[src/rtl/register_bank_mp.sv]
`default_nettype none
// +----------------------------------------------------------------------------+
// | Module      : register_bank_mp                                             |
// | Description : MIPS architectural register file with bypassed read ports,   |
// |               a debug read port and a handshaked sequential dump engine.   |
// | Revision    : 1.0 - initial release                                        |
// +----------------------------------------------------------------------------+
module register_bank_mp #(
  parameter int BITS_REGS   = 5,
  parameter int BITS_SIZE   = 32,
  parameter int REG_SIZE    = 32,
  parameter int R0_ZERO     = 1,
  parameter int RESET_INDEX = 1
) (
  input  logic                 i_clk,
  input  logic                 i_reset,
  input  logic                 i_step,
  input  logic                 i_flag_regWrite,
  input  logic [BITS_REGS-1:0] i_addr_rs,
  input  logic [BITS_REGS-1:0] i_addr_rt,
  input  logic [BITS_REGS-1:0] i_addr_rd,
  input  logic [BITS_SIZE-1:0] i_data_write,
  input  logic [BITS_REGS-1:0] i_addr_unitdebug,
  input  logic                 i_dump_start,
  input  logic                 i_dump_ready,
  output logic [BITS_SIZE-1:0] o_rs,
  output logic [BITS_SIZE-1:0] o_rt,
  output logic [BITS_SIZE-1:0] o_reg_unitdebug,
  output logic                 o_dump_valid,
  output logic [BITS_REGS-1:0] o_dump_addr,
  output logic [BITS_SIZE-1:0] o_dump_data,
  output logic                 o_dump_busy,
  output logic                 o_dump_done
);

  typedef enum logic [1:0] {
    S_IDLE = 2'd0,
    S_SEND = 2'd1,
    S_DONE = 2'd2
  } dump_state_t;

  dump_state_t          r_state;
  dump_state_t          w_state_next;
  logic [BITS_SIZE-1:0] r_regs [REG_SIZE];
  logic [BITS_REGS-1:0] r_dump_addr;
  logic [BITS_SIZE-1:0] r_dump_data;
  logic                 w_rd_is_zero;
  logic                 w_we;
  logic                 w_load;
  logic                 w_last;
  logic [BITS_REGS-1:0] w_next_addr;
  logic [BITS_SIZE-1:0] w_next_data;

  // Value a register holds after the current edge: zero register, same-cycle write, or stored value.
  function automatic logic [BITS_SIZE-1:0] f_read(
    input logic [BITS_REGS-1:0] addr,
    input logic [BITS_SIZE-1:0] stored,
    input logic                 we,
    input logic [BITS_REGS-1:0] waddr,
    input logic [BITS_SIZE-1:0] wdata
  );
    if ((R0_ZERO != 0) && (addr == '0)) return '0;
    if (we && (addr == waddr)) return wdata;
    return stored;
  endfunction

  assign w_rd_is_zero = (R0_ZERO != 0) && (i_addr_rd == '0);
  assign w_we         = i_flag_regWrite & i_step & ~w_rd_is_zero;

  always_ff @(posedge i_clk or negedge i_reset) begin
    if (!i_reset) begin
      for (int i = 0; i < REG_SIZE; i++) begin
        r_regs[i] <= (RESET_INDEX != 0) ? BITS_SIZE'(i) : '0;
      end
    end else if (w_we) begin
      r_regs[i_addr_rd] <= i_data_write;
    end
  end

  assign o_rs            = f_read(i_addr_rs, r_regs[i_addr_rs], w_we, i_addr_rd, i_data_write);
  assign o_rt            = f_read(i_addr_rt, r_regs[i_addr_rt], w_we, i_addr_rd, i_data_write);
  assign o_reg_unitdebug = f_read(i_addr_unitdebug, r_regs[i_addr_unitdebug], w_we, i_addr_rd,
                                  i_data_write);

  assign w_last = (r_dump_addr == BITS_REGS'(REG_SIZE - 1));

  always_comb begin
    w_state_next = r_state;
    w_load       = 1'b0;
    w_next_addr  = r_dump_addr + BITS_REGS'(1);
    case (r_state)
      S_IDLE: begin
        if (i_dump_start) begin
          w_load       = 1'b1;
          w_next_addr  = '0;
          w_state_next = S_SEND;
        end
      end
      S_SEND: begin
        if (i_dump_ready) begin
          if (w_last) w_state_next = S_DONE;
          else        w_load       = 1'b1;
        end
      end
      S_DONE:  w_state_next = S_IDLE;
      default: w_state_next = S_IDLE;
    endcase
  end

  assign w_next_data = f_read(w_next_addr, r_regs[w_next_addr], w_we, i_addr_rd, i_data_write);

  always_ff @(posedge i_clk or negedge i_reset) begin
    if (!i_reset) begin
      r_state     <= S_IDLE;
      r_dump_addr <= '0;
      r_dump_data <= '0;
    end else begin
      r_state <= w_state_next;
      // Beat contents are captured once per load so later writes cannot disturb a stalled beat.
      if (w_load) begin
        r_dump_addr <= w_next_addr;
        r_dump_data <= w_next_data;
      end
    end
  end

  assign o_dump_valid = (r_state == S_SEND);
  assign o_dump_busy  = (r_state != S_IDLE);
  assign o_dump_done  = (r_state == S_DONE);
  assign o_dump_addr  = r_dump_addr;
  assign o_dump_data  = r_dump_data;

endmodule
`default_nettype wire

[config.mk]
export PLATFORM = asap7
export DESIGN_NAME = register_bank_mp
export DESIGN_NICKNAME = d
export VERILOG_FILES = /design/src/rtl/register_bank_mp.sv
export SDC_FILE = /design/constraint.sdc
export NUM_CORES = 2
export LEC_CHECK = 0
export BUFFER_PORTS_ARGS = -buffer_cell BUFx2_ASAP7_75t_R
export CAP_MARGIN = 20
export CORE_UTILIZATION = 50
export CORNER = BC
export DETAILED_ROUTE_END_ITERATION = 6
export PLACE_DENSITY = 0.69
export SYNTH_ARGS = -nofsm -noshare
export SYNTH_HDL_FRONTEND = slang
export SYNTH_SLANG_ARGS = --single-unit
[constraint.sdc]
# times in ps, capacitances in fF
create_clock -name i_clk -period 655 [get_ports i_clk]
set_input_delay 65.5 -clock i_clk [delete_from_list [all_inputs] [get_ports i_clk]]
set_output_delay 65.5 -clock i_clk [all_outputs]
set_load 2 [all_outputs]
==> impl_metrics.json <==
{
  "grt_pass1_wl_um": 70200,
  "start_kind": "input pin",
  "period_share": 0.946,
  "drv_slew": 92,
  "grt_pass1_vias": 97900,
  "wire_per_inst_um": 4.52,
  "postRouteAntennaNets": 0,
  "vdd_ir_drop_max_mv": 8.86,
  "grt_use_total": 0.216,
  "stdcell_area_um2": 1330,
  "port_buffers": 193,
  "ioPinCount": 194,
  "die_w_um": 52.6,
  "synth-seq-cells": 1031,
  "worst_pin_slew_ps": 373,
  "antenna_cells": 0,
  "crit_required_ps": 590,
  "cellLeakagePower_nw": 724,
  "wl_um": 52600,
  "nets": 11100,
  "syn-cell-area_um2": 1280,
  "die_height_um": 52.6,
  "via_count": 121000,
  "grt_max_degree": 178,
  "ys_top_cells_by_area": "DFFASRHQNx1 (30%), OA211x2 (13%), AO21x1 (13%)",
  "cts_tree": "done",
  "drc": 0,
  "total_power_mw": 12.0,
  "path_depth": 11,
  "synth_cells": 10800,
  "cp-end-kind": "output pin",
  "cpPeakStageDelay_ps": 91,
  "synth_largest_area_cell": "DFFASRHQNx1",
  "holdWs_ps": 17.7,
  "cts-root-buf": "BUFx16f",
  "violations": "max-slew violations",
  "first_pass_iters": 6,
  "cp_top_family": "buffers and inverters",
  "ys_seq_area_frac": 0.305,
  "setup_ws_ps": 35.1,
  "layout-drive-gt1-share": 0.257,
  "grt.overflow.total": 0,
  "cts.sinks": 1031,
  "setup_viol": 0,
  "clock_latency_ps": 90,
  "start_util": 0.502,
  "cts.path.max_buffers": 3,
  "fin_tns_setup_ps": 0,
  "grt_setup_unrepaired": "false",
  "max_freq_ghz": 1.61,
  "finalHoldViolCount": 0,
  "vias_per_cell": 10.3,
  "row_count": 187,
  "cts_max_level": 2,
  "dp_slack_ps": 124,
  "cp_max_fo": 58,
  "gp_congestion": 0.639,
  "syn_to_final_growth_pct": 3.49,
  "dieArea_um2": 2770,
  "synth_area_per_cell_um2": 0.119,
  "hp-class": "in -> reg",
  "fin_crit_ps": 620,
  "yosys.cell_types.count": 50,
  "whs_path_depth": 5,
  "yosys_warnings": 1,
  "slew_headroom": -0.165,
  "core_region_area_um2": 2550,
  "final_common_cell": "AO21x1",
  "r2r.worst_path.cells": 9,
  "crit_buf_inv": 5,
  "cts_made_buffers": 58,
  "drtIter0Drc": 4968,
  "synth_top_area_share": 0.305,
  "p_per_area_nw_per_um2": 9010,
  "clkTransAtPathRegs_ps": 15,
  "outcome": "finished with violations",
  "place_hpwl_um": 30600,
  "final_cell_mix": "AO21x1 (1969), OA211x2 (1478), NOR2x1 (1252), DFFASRHQNx1 (1031), TIEHIx1 (1031)",
  "maxCapViolCount": 0,
  "arrival_ps": 554,
  "criticalPathCategory": "in -> out",
  "place_area_um2": 1290,
  "crit_slowest_cell": "INVx3",
  "final.setup_skew_ps": 11.8,
  "worstPathCellList": "BUFx8 -> INVx3 -> BUFx6f -> BUFx3 -> OA211x2 -> OR3x1 -> AO21x1 -> OA211x2 -> OR3x1 -> OA21x2 -> BUFx2"
}
==> layout make-up <==
| type | count | area, um2 |
|---|---|---|
| Inverter | 634 | 28.1 |
| Timing Repair Buffer | 451 | 44.2 |
| Clock inverter | 27 | 2.81 |
| Multi-Input combinational cell | 7840 | 770 |
| Sequential cell | 1031 | 391 |
| Fill cell | 13600 | 1230 |
| Tie cell | 1031 | 45.1 |
| Tap cell | 563 | 16.4 |
| Clock buffer | 80 | 29.1 |
==> metrics by stage <==
step	util	cells
after floorplan	-	11800
after global placement	0.506	11500
after detailed placement	0.506	11500
after CTS	0.519	11700
after global routing	0.519	11700
final	0.519	11700
==> final timing paths <==
| path | startpoint | to | slack, ps |
|---|---|---|---|
| min reg2reg | o_dump_data[12] | o_dump_data[12] | 53 |
| min in group asynchronous | i_reset | r_regs[176] | 21 |
| max reg2reg | o_dump_addr[1] | o_dump_data[6] | 135 |
| max | i_addr_rt[1] | o_rt[11] | 35 |
| min | i_dump_ready | r_state[0] | 18 |
| max in group asynchronous | i_reset | r_regs[354] | 418 |
==> registers in the layout (all words and copies together) (netlist names) <==
| register | cells |
|---|---|
| o_dump_addr | 5 |
| r_regs | 992 |
| o_dump_data | 32 |
| r_state | 2 |
==> logic make-up (layout without fill, tap and decap cells) <==
group | after synthesis | after routing | synth area share
xor+xnor | 18 | 18 | 0.00225
buf+inv | 1901 | 1192 | 0.0953
flops | 1031 | 1031 | 0.305
simple gates | 3512 | 3512 | 0.242
compound gates | 4310 | 4310 | 0.356
other cells | 1 | 1031 | 0.0000341
==> tightest hold or removal path, delay by kind of cell <==
kind,cells,cell delay (ps)
and+or+nand+nor,1,5
buffers and inverters,3,36
AOI/OAI and AO/OA,1,13
==> report_power, final <==
part | switching (mW) | leakage (nW) | internal, mW | total (mW)
Clock | 0.959 | 31.7 | 1.36 | 2.32
Sequential | 0.791 | 128 | 2.90 | 3.69
Combinational | 3.02 | 563 | 2.93 | 5.95
==> cells in the mapped netlist, drive strengths merged <==
cell type	number
AND2	309
AO211	1
AOI21	11
DFFASRHQN	1031
OR4	17
NAND3	3
OR5	25
AND5	13
OA31	1
AOI22	28
TIEHI	1
OAI21	25
AND4	21
AOI211	16
OA33	1
BUF	1267
OA222	9
OR2	130
XNOR2	18
OR3	568
NOR2	1265
AO21	1969
AO32	122
OA22	26
AOI221	13
NAND2	1028
OA211	1478
NOR3	4
AO221	248
AO33	11
AND3	129
OAI22	72
INV	634
OA21	259
AO22	20
==> per-layer routing <==
layer | track usage | wire length [um] | vias to the layer above
M1 | - | - | 37700
M4 | 0.133 | 12200 | 2449
M6 | 0.0102 | 413 | 44
M2 | 0.442 | 13300 | 64000
M5 | 0.0828 | 3500 | 240
M3 | 0.406 | 23100 | 16100
M7 | 0.00379 | 110 | -
==> what timing repair did <==
action,in CTS,in global routing
resized for setup,0,0
hold buffers,5,0
setup buffers,0,0
endpoints found under the hold margin,5,0
Note: power is estimated with default switching activity, not from simulation.
